`config.mk`:
```
export PLATFORM = asap7
export DESIGN_NAME = hs_elastic_buf
export DESIGN_NICKNAME = d
export VERILOG_FILES = /design/src/rtl/hs_pkg.sv /design/src/rtl/hs_elastic_mem.sv /design/src/rtl/hs_elastic_buf.sv
export SDC_FILE = /design/constraint.sdc
export NUM_CORES = 1
export LEC_CHECK = 0
export ABC_AREA = 1
export BUFFER_PORTS_ARGS = -buffer_cell BUFx2_ASAP7_75t_R
export CORE_ASPECT_RATIO = 0.7
export CORE_MARGIN = 1
export CORE_UTILIZATION = 31
export CORNER = BC
export DETAILED_ROUTE_END_ITERATION = 8
export GPL_TIMING_DRIVEN = 0
export SLEW_MARGIN = 30
export SYNTH_ARGS = -nofsm -noshare
export SYNTH_HDL_FRONTEND = slang
export SYNTH_SLANG_ARGS = --single-unit
```
`constraint.sdc`:
```
# times in ps, capacitances in fF
create_clock -name clk -period 320 [get_ports clk]
set_input_delay 32 -clock clk [delete_from_list [all_inputs] [get_ports clk]]
set_output_delay 32 -clock clk [all_outputs]
set_load 10 [all_outputs]
```
`src/rtl/hs_pkg.sv`:
```
// Shared defaults and helpers for the hs_elastic_buf handshake stage.
package hs_pkg;
  localparam int HS_DATA_W = 8;
  localparam int HS_DEPTH  = 4;
  localparam int HS_STAT_W = 16;

  // Saturating increment for the 16-bit statistics counters.
  function automatic logic [HS_STAT_W-1:0] sat_inc(input logic [HS_STAT_W-1:0] v);
    return (&v) ? v : v + 1'b1;
  endfunction
endpackage

```
`src/rtl/hs_elastic_mem.sv`:
```
// DEPTH x DATA_W register file: synchronous write, asynchronous read.
module hs_elastic_mem #(
  parameter int DATA_W = 8,
  parameter int DEPTH  = 4,
  parameter int ADDR_W = $clog2(DEPTH)
) (
  input  logic              clk,
  input  logic              we,
  input  logic [ADDR_W-1:0] waddr,
  input  logic [DATA_W-1:0] wdata,
  input  logic [ADDR_W-1:0] raddr,
  output logic [DATA_W-1:0] rdata
);
  logic [DEPTH-1:0][DATA_W-1:0] mem;

  // Storage is not reset; the level counter decides what is valid.
  always_ff @(posedge clk)
    if (we) mem[waddr] <= wdata;

  assign rdata = mem[raddr];
endmodule

```
`src/rtl/hs_elastic_buf.sv`:
```
// Valid/ready elastic buffer with DEPTH entries; ready/valid come from registered state only.
// Optional statistics counters are enabled by defining HS_ELASTIC_BUF_STATS_EN.
module hs_elastic_buf
  import hs_pkg::*;
#(
  parameter int DATA_W = HS_DATA_W,
  parameter int DEPTH  = HS_DEPTH,
  parameter int CNT_W  = $clog2(DEPTH) + 1
) (
  input  logic                 clk,
  input  logic                 rst_n,
  input  logic                 flush_i,
  input  logic                 s_valid_i,
  output logic                 s_ready_o,
  input  logic [DATA_W-1:0]    s_data_i,
  output logic                 m_valid_o,
  input  logic                 m_ready_i,
  output logic [DATA_W-1:0]    m_data_o,
  output logic [CNT_W-1:0]     level_o,
  output logic [HS_STAT_W-1:0] acc_cnt_o,
  output logic [HS_STAT_W-1:0] stall_cnt_o
);
  localparam int PTR_W = $clog2(DEPTH);

  logic [PTR_W-1:0]  wr_ptr, rd_ptr;
  logic [CNT_W-1:0]  level;
  logic              out_en;
  logic              push, pop;
  logic [DATA_W-1:0] rdata;

  // out_en keeps s_ready_o low through reset and rises on the first edge after release.
  assign s_ready_o = out_en & (level != CNT_W'(DEPTH));
  assign m_valid_o = (level != '0);
  assign m_data_o  = m_valid_o ? rdata : '0;
  assign level_o   = level;
  assign push      = s_valid_i & s_ready_o;
  assign pop       = m_valid_o & m_ready_i;

  always_ff @(posedge clk or negedge rst_n) begin
    if (!rst_n) begin
      out_en <= 1'b0;
      wr_ptr <= '0;
      rd_ptr <= '0;
      level  <= '0;
    end else begin
      out_en <= 1'b1;
      if (flush_i) begin
        wr_ptr <= '0;
        rd_ptr <= '0;
        level  <= '0;
      end else begin
        if (push) wr_ptr <= wr_ptr + 1'b1;
        if (pop)  rd_ptr <= rd_ptr + 1'b1;
        case ({push, pop})
          2'b10:   level <= level + 1'b1;
          2'b01:   level <= level - 1'b1;
          default: level <= level;
        endcase
      end
    end
  end

  hs_elastic_mem #(.DATA_W(DATA_W), .DEPTH(DEPTH)) u_mem (
    .clk   (clk),
    .we    (push & ~flush_i),
    .waddr (wr_ptr),
    .wdata (s_data_i),
    .raddr (rd_ptr),
    .rdata (rdata)
  );

`ifdef HS_ELASTIC_BUF_STATS_EN
  logic [HS_STAT_W-1:0] acc_cnt, stall_cnt;

  always_ff @(posedge clk or negedge rst_n) begin
    if (!rst_n) begin
      acc_cnt   <= '0;
      stall_cnt <= '0;
    end else if (flush_i) begin
      acc_cnt   <= '0;
      stall_cnt <= '0;
    end else begin
      if (push)                   acc_cnt   <= sat_inc(acc_cnt);
      if (s_valid_i & ~s_ready_o) stall_cnt <= sat_inc(stall_cnt);
    end
  end

  assign acc_cnt_o   = acc_cnt;
  assign stall_cnt_o = stall_cnt;
`else
  assign acc_cnt_o   = '0;
  assign stall_cnt_o = '0;
`endif
endmodule
```
==> results of run 1 <==
## per-stage QoR
stage | setup slack [ps] | std cells | util, % | total power [mW] | instance area (µm²)
global route | 44.6 | 406 | 38.2 | 1.06 | 39.0
finish | 54.9 | 406 | 38.2 | 1.03 | 39.0
CTS | 53.5 | 406 | 38.2 | 1.03 | 39.0
global placement | 88.0 | 396 | 37.2 | 0.916 | 38.0
detailed placement | 85.5 | 396 | 37.2 | 0.920 | 38.0
floorplan | 89.9 | 309 | - | 0.826 | 34.4
## cells in the final DEF, fill, tap and decap left out
| cell | n |
|---|---|
| BUFx3 | 1 |
| INVx3 | 2 |
| OAI21x1 | 5 |
| BUFx4 | 5 |
| AOI21x1 | 26 |
| NAND2x1 | 31 |
| BUFx6f | 2 |
| INVx2 | 2 |
| OR4x1 | 8 |
| AO21x1 | 42 |
| NAND3x1 | 4 |
| BUFx4f | 2 |
| TIEHIx1 | 9 |
| NAND2x2 | 6 |
| AND2x2 | 3 |
| OA21x2 | 17 |
| AND3x1 | 2 |
| TIELOx1 | 32 |
| BUFx2 | 65 |
| DFFASRHQNx1 | 8 |
| NOR2x2 | 2 |
| NOR2x1 | 10 |
| DFFHQNx1 | 32 |
| INVx1 | 28 |
## power groups by stage
stage	clock, mW	combinational (mW)	sequential, mW
after CTS	0.121	0.584	0.330
after detailed placement	0	0.583	0.337
after global routing	0.127	0.603	0.333
after global placement	0	0.579	0.337
final	0.119	0.580	0.330
after floorplan	0	0.493	0.333
## flip-flops by register name, summed over array words and instances (netlist names)
register	flops
level_o	3
wr_ptr	2
out_en	1
u_mem.mem	32
rd_ptr	2
## cell type report
| cell class | instances | area, µm² |
|---|---|---|
| plain buffers | 41 | 3.15 |
| inverters | 31 | 1.41 |
| clock buffers | 7 | 0.744 |
| multi-input cells | 156 | 15.7 |
| flip-flops and latches | 40 | 12.4 |
| fillers | 532 | 63.2 |
| clock inverters | 1 | 0.0729 |
| repair buffers | 27 | 1.97 |
| well taps | 62 | 1.81 |
| tie cells | 41 | 1.79 |
## timing repair
item                       4_1_cts  5_1_grt
hold buffers                     2        0
hold endpoints to repair         8        0
setup endpoints to repair        0        0
setup buffers                    0        0
## logic make-up after synthesis
family / after synthesis
flip-flops: 40
AO/OA/AOI/OAI: 90
AND/OR/NAND/NOR: 66
other: 2
buffers and inverters: 72
## path summary, 6_finish.rpt
path / to / start
worst max-delay path: m_data_o[4] / rd_ptr[0]
min in group asynchronous: level_o[0] / rst_n
worst max register to register: u_mem.mem[31] / level_o[0]
max in group asynchronous: level_o[2] / rst_n
worst min-delay path: u_mem.mem[31] / s_data_i[7]
worst min register to register: u_mem.mem[21] / u_mem.mem[21]
## per-layer routing
| metal | wire [µm] | share of wire [%] | global-route usage [%] | vias to the layer above |
|---|---|---|---|---|
| M1 | - | - | - | 952 |
| M3 | 288 | 42 | 9.87 | 133 |
| M4 | 65 | 9.4 | 2.49 | 46 |
| M6 | 0 | 0 | 0 | 0 |
| M2 | 302 | 44 | 13.6 | 1249 |
| M5 | 35 | 5.1 | 2.19 | 0 |
| M7 | 0 | 0 | 0 | - |
## critical path, cell delays in order, from the launching register on
cell         delay, ps
DFFASRHQNx1         40
BUFx2               23
INVx1               29
BUFx2               34
AO21x1              23
AOI21x1              9
BUFx2               30
==> flow_metrics.tcl, run 1 <==
set metrics [dict create \
    status "complete, no violations" \
    internal_power_uw 534 \
    die_h_um 10.6 \
    path_max_fanout 10 \
    holdWs_ps 4.36 \
    p_leak_nw 21.9 \
    numCtsBuffers 5 \
    switching_power_uw 495 \
    floorplan.die_area_um2 151 \
    cts_repair_resize_count 0 \
    post_drt_wl_per_cell_um 1.70 \
    timing.hold.worst.class "in -> reg" \
    combPwrFrac_pct 56.3 \
    gp_congestion 0.510 \
    period_share_pct 82.8 \
    tritoncts "done" \
    fin_crit_ps 265 \
    worst_pin_slew_ps 89.7 \
    cap_violations 0 \
    setup_viol 0 \
    worstPathArrival_ps 233 \
    ys_top_cells_by_area "DFFHQNx1 (29%), AO21x1 (11%), AOI21x1 (9.3%)" \
    grt_pass1_wl_um 1070 \
    numClockSinks 40 \
    crit_type "reg -> out" \
    yosysTopAreaCellShare_pct 28.5 \
    path_clk_slew_ps 19 \
    wirelength_um 691 \
    grt_max_degree 13 \
    reg2regPathDepth 9 \
    syn_inst 270 \
    antenna_left 0 \
    drtIter0Drc 74 \
    fin_setup_tns_ps 0 \
    maxSlewViolCount 0 \
    dp_hpwl_um 504 \
    slew_headroom_pct 72.0 \
    yosys.area_share.adder_pct 0 \
    power_switching_share_pct 48.1 \
    area_growth_pct 19.3 \
    synth_comb_area_leader "compound AO/OA/AOI/OAI gates" \
    via_per_inst 5.86 \
    avgSynthCellArea_um2 0.121 \
    drt_first_pass_iters 2 \
    critical_path_required_ps 288 \
    netlist_area_um2 32.7 \
    hold_viol 0 \
    clkLatencyLatePin_ps 42 \
    max_freq_ghz 3.77 \
    io_pins 58 \
    yosysMostFrequentCell "AO21x1" \
    grt_pass1_vias 2214 \
    fin_nets 356 \
    clockBufferDepth 2 \
    ir_worst_vdd_v 0.00384 \
    startpoint_type "flip-flop" \
    synth-main-ff-cell "DFFHQNx1" \
    ys_types 22 \
    synth_compound_area_share_pct 27.6 \
    root_buffer "BUFx4" \
    p_clk_share_pct 11.6 \
    synthTopCellsByCount "AO21x1 (42), BUFx2 (38), DFFHQNx1 (32)" \
    dieWidth_um 14.3 \
    skew_ps 2.12 \
    ys_seq_elements 40 \
    drive_gt1_share_pct 31.1 \
    synthSimpleGateAreaFrac_pct 20.3 \
    synth_area_leader_cell "DFFHQNx1" \
    min_delay_path_depth 2 \
    antenna_cells 0 \
    rows 31 \
    drc_errors 0 \
    start_util_pct 32.0 \
    p_seq_share_pct 32.1 \
    via_count 2380 \
    grt_usage_pct 5.74 \
    core_area_um2 102 \
    yosysSeqAreaShare_pct 37.8 \
    synthArstFlopShare_pct 20.0 \
    io_buffers 25 \
    yosysWarnings 1 \
    grt.overflow.total 0 \
    synthXorXnorAreaFrac_pct 0 \
    end_kind "output pin" \
    cts_max_level 2 \
    rsz0062_at_grt "no" \
    worst-r2r-setup-slack_ps 88 \
    p_per_area_nw_per_um2 26400 \
]
Note: power is estimated with default switching activity, not from simulation.
==> run 2, diff against run 1 <==
==> constraint.sdc (replaced) <==
# times in ps, capacitances in fF
create_clock -name clk -period 271 [get_ports clk]
set_input_delay 27.1 -clock clk [delete_from_list [all_inputs] [get_ports clk]]
set_output_delay 27.1 -clock clk [all_outputs]
set_load 10 [all_outputs]
==> flow_metrics.tcl, run 2 (same netlist as run 1, synthesis figures left out) <==
set metrics [dict create \
    status "complete, no violations" \
    die_h_um 10.6 \
    fin_setup_tns_ps 0 \
    skew_ps 2.35 \
    cts_setup_buffers 0 \
    grt_usage_pct 5.75 \
    max_freq_ghz 3.83 \
    rr_startpoint "level_o[0]" \
    core_area_um2 102 \
    grt.overflow.total 0 \
    most-common-layout-cells "BUFx2 (71), AO21x1 (42), TIELOx1 (32), DFFHQNx1 (32), NAND2x1 (31)" \
    worst-r2r-setup-slack_ps 37 \
    clkLatencyLatePin_ps 42 \
    area_growth_pct 20.6 \
    path_clk_slew_ps 17 \
    n_fill_cell 537 \
    largest_reg_flops 32 \
    start_util_pct 32.0 \
    antenna_cells 0 \
    tritoncts "done" \
    setup_viol 0 \
    layout_commonest_cell "BUFx2" \
    fin_nets 362 \
    end_kind "output pin" \
    antenna_left 0 \
    timing.rr.end "u_mem.mem[31]" \
    crit_type "reg -> out" \
    clockBufferDepth 2 \
    grt_max_degree 13 \
    critical_path_required_ps 244 \
    grt_pass1_wl_um 1080 \
    drtIter0Drc 73 \
    worstPathArrival_ps 234 \
    timing.hold.worst.class "in -> reg" \
    ir_worst_vdd_v 0.00454 \
    rows 31 \
    reg2regPathDepth 9 \
    grt_pass1_vias 2248 \
    rsz0062_at_grt "no" \
    multi_input_area_um2 15.7 \
    startpoint_type "flip-flop" \
    fin_util_pct 38.6 \
    floorplan.die_area_um2 151 \
    via_count 2388 \
    holdWs_ps 2.02 \
    io_buffers 25 \
    path_cells "BUFx2, INVx1, BUFx2, AO21x1, AOI21x1, BUFx2" \
    cts_repair_resize_count 0 \
    hp-start "s_data_i[3]" \
    hold_viol 0 \
    seq_area_um2 12.4 \
    fin_crit_ps 261 \
    largest_register "u_mem.mem" \
    holdPathEnd "u_mem.mem[11]" \
    holdBufCountCts 5 \
    drive_gt1_share_pct 32.3 \
    wirelength_um 693 \
    critPathSlowestCell "DFFASRHQNx1" \
    min_delay_path_depth 2 \
    numClockSinks 40 \
    cap_violations 0 \
    p_leak_nw 22.2 \
    drc_errors 0 \
    worst_pin_slew_ps 89.8 \
    p_per_area_nw_per_um2 30900 \
    crit_top_cell "BUFx2" \
    path_max_fanout 10 \
    slew_headroom_pct 71.9 \
    period_share_pct 96.2 \
    via_per_inst 5.80 \
    power_mw 1.22 \
    drt_first_pass_iters 2 \
    cts_max_level 2 \
    gp_congestion 0.510 \
    maxSlewViolCount 0 \
    root_buffer "BUFx4" \
    dp_hpwl_um 504 \
    post_drt_wl_per_cell_um 1.68 \
    dieWidth_um 14.3 \
    numCtsBuffers 5 \
    io_pins 58 \
    max_stage_delay_ps 40 \
]
-- run 2: final cells by class --
type	instances	share of cell area, %
multi-input combinational	156	39.8
clock buffer	7	1.89
inverter	31	3.59
buffer	41	7.99
tap	62	4.59
tie	41	4.55
timing repair buffer	33	6.10
clock inverter	1	0.185
sequential	40	31.4
-- run 2: worst max path at each step --
stage | from | slack [ps] | endpoint | depth (start not counted)
2_1_floorplan | level_o[2] | 42 | level_o[0] | 7
3_3_place_gp | level_o[0] | 39 | u_mem.mem[30] | 9
3_5_place_dp | level_o[0] | 37 | u_mem.mem[30] | 9
4_1_cts | rd_ptr[0] | 9 | m_data_o[4] | 6
5_1_grt | rd_ptr[0] | 0.5 | m_data_o[4] | 6
6_report | rd_ptr[0] | 10 | m_data_o[4] | 6
-- run 2: critical path, delay by kind of cell, from the launching register on --
kind | cells | cell delay (ps)
AO/OA/AOI/OAI | 2 | 32
buffers and inverters | 4 | 116
flip-flops | 1 | 40
-- run 2: through the flow --
step / cell area (µm²) / worst slack (ps) / std cells
after floorplan: 34.4 / 42.4 / 309
after global placement: 38.0 / 39.0 / 396
after detailed placement: 38.0 / 36.5 / 396
after CTS: 39.2 / 9.37 / 409
after global routing: 39.4 / 0.547 / 412
final: 39.4 / 10.2 / 412
-- run 2: per-layer routing --
| layer | routed length, µm | global-route usage [%] |
|---|---|---|
| M7 | 0 | 0 |
| M6 | 0 | 0 |
| M5 | 30 | 1.97 |
| M4 | 61 | 2.47 |
| M3 | 298 | 10.2 |
| M2 | 303 | 13.5 |
-- run 2: power breakdown --
group	leakage, nW	total [mW]	internal (mW)	switching (mW)
clock network	0.603	0.141	0.0639	0.0766
logic	16.1	0.686	0.230	0.456
registers	5.50	0.390	0.337	0.0522
total	22.2	1.22	0.632	0.585
==> run 3, diff against run 2 <==
--- a/config.mk
+++ b/config.mk
@@ -6,7 +6,7 @@
 export NUM_CORES = 1
 export LEC_CHECK = 0
 export ABC_AREA = 1
-export BUFFER_PORTS_ARGS = -buffer_cell BUFx2_ASAP7_75t_R
+export BUFFER_PORTS_ARGS = -buffer_cell BUFx4_ASAP7_75t_R
 export CORE_ASPECT_RATIO = 0.7
 export CORE_MARGIN = 1
 export CORE_UTILIZATION = 31
==> flow_metrics.tcl, run 3 (same netlist as run 1, synthesis figures left out) <==
set metrics [dict create \
    rsz0062_at_grt "no" \
    p_leak_nw 23.1 \
    top_layer_used "M5" \
    post_drt_wl_per_cell_um 1.65 \
    dieWidth_um 14.3 \
    status "complete, no violations" \
    crit_top_cell "BUFx2" \
    clkLatencyLatePin_ps 42 \
    numCtsBuffers 5 \
    fin_nets 356 \
    hold_viol 0 \
    grt_usage_pct 5.52 \
    via_count 2343 \
    skew_ps 2.16 \
    timing.hold.worst.class "in -> reg" \
    worst_pin_slew_ps 87.1 \
    grt.overflow.total 0 \
    p_per_area_nw_per_um2 32100 \
    root_buffer "BUFx4" \
    fin_setup_tns_ps 0 \
    io_buffers 25 \
    area_growth_pct 22.3 \
    max_freq_ghz 3.90 \
    path_max_fanout 10 \
    clockBufferDepth 2 \
    fin_crit_ps 257 \
    grt_max_degree 13 \
    slew_headroom_pct 72.8 \
    crit_family "buffers and inverters" \
    die_h_um 10.6 \
    startpoint_type "flip-flop" \
    ir_worst_vdd_v 0.00548 \
    worstPathArrival_ps 229 \
    cap_violations 0 \
    route.m4.wl_um 54 \
    path_buf_inv 4 \
    most-common-layout-cells "AO21x1 (42), BUFx2 (40), TIELOx1 (32), DFFHQNx1 (32), NAND2x1 (31)" \
    critical_path_required_ps 244 \
    largest_register "u_mem.mem" \
    period_share_pct 94.7 \
    layout_commonest_cell "AO21x1" \
    path_cells "BUFx2, INVx1, BUFx2, AO21x1, AOI21x1, BUFx4" \
    path_clk_slew_ps 19 \
    crit_type "reg -> out" \
    max_stage_delay_ps 40 \
    largest_reg_flops 32 \
    drt_first_pass_iters 2 \
    io_pins 58 \
    grt_pass1_wl_um 1050 \
    floorplan.die_area_um2 151 \
    tritoncts "done" \
    rows 31 \
    fin_util_pct 39.2 \
    grt_pass1_vias 2180 \
    start_util_pct 32.0 \
    dp_hpwl_um 505 \
    critPathSlowestCell "DFFASRHQNx1" \
    wirelength_um 670 \
    antenna_cells 0 \
    drt-m2-wl_um 297 \
    route.m3.wl_um 281 \
    drive_gt1_share_pct 31.1 \
    maxSlewViolCount 0 \
    cts_max_level 2 \
    end_kind "output pin" \
    via_per_inst 5.77 \
    drc_errors 0 \
    core_area_um2 102 \
    numClockSinks 40 \
    setup_viol 0 \
    drtIter0Drc 13 \
    antenna_left 0 \
    cts_setup_buffers 0 \
    gp_congestion 0.512 \
]
-- run 3: report_power, final --
part           switching [mW]  internal, mW  total (mW)
clock                  0.0764         0.103       0.179
combinational           0.453         0.262       0.714
sequential             0.0521         0.337       0.389
total                   0.581         0.702        1.28
-- run 3: layout make-up --
| cell class | count | area [µm²] |
|---|---|---|
| tie | 41 | 1.79 |
| fill | 528 | 62.2 |
| timing repair buffer | 27 | 2.70 |
| multi-input combinational | 156 | 15.7 |
| tap | 62 | 1.81 |
| inverter | 31 | 1.41 |
| clock buffer | 8 | 1.09 |
| buffer | 41 | 3.15 |
| sequential | 40 | 12.4 |
-- run 3: worst paths after layout --
path	from	to	slack, ps	depth (start not counted)
setup / recovery	rd_ptr[0]	m_data_o[6]	14	6
hold / removal	s_data_i[4]	u_mem.mem[28]	5	2
setup reg to reg	level_o[0]	u_mem.mem[31]	38	9
hold reg to reg	u_mem.mem[4]	u_mem.mem[4]	44	2
max in group asynchronous	rst_n	wr_ptr[0]	251	3
min in group asynchronous	rst_n	level_o[0]	7	3
-- run 3: through the flow --
stage | hold WS (ps) | instances | setup WS, ps | power, mW | cell area [µm²]
final | 4.53 | 406 | 14.5 | 1.28 | 40.0
after global routing | 2.86 | 406 | 4.10 | 1.32 | 40.0
after CTS | 4.05 | 406 | 12.7 | 1.29 | 40.0
after detailed placement | 32.6 | 396 | 37.2 | 1.12 | 38.8
after global placement | 32.7 | 396 | 39.0 | 1.11 | 38.8
after floorplan | 10.2 | 309 | 42.4 | 0.975 | 34.4
-- run 3: per-layer routing --
| metal | track usage (%) | vias up |
|---|---|---|
| M5 | 1.97 | 0 |
| M4 | 2.23 | 43 |
| M1 | - | 952 |
| M6 | 0 | 0 |
| M3 | 9.45 | 127 |
| M7 | 0 | - |
| M2 | 13.4 | 1221 |
-- run 3: repair_timing --
action | 4_1_cts | 5_1_grt
hold endpoints to repair | 8 | 0
resized for setup | 0 | 0
hold buffers | 2 | 0
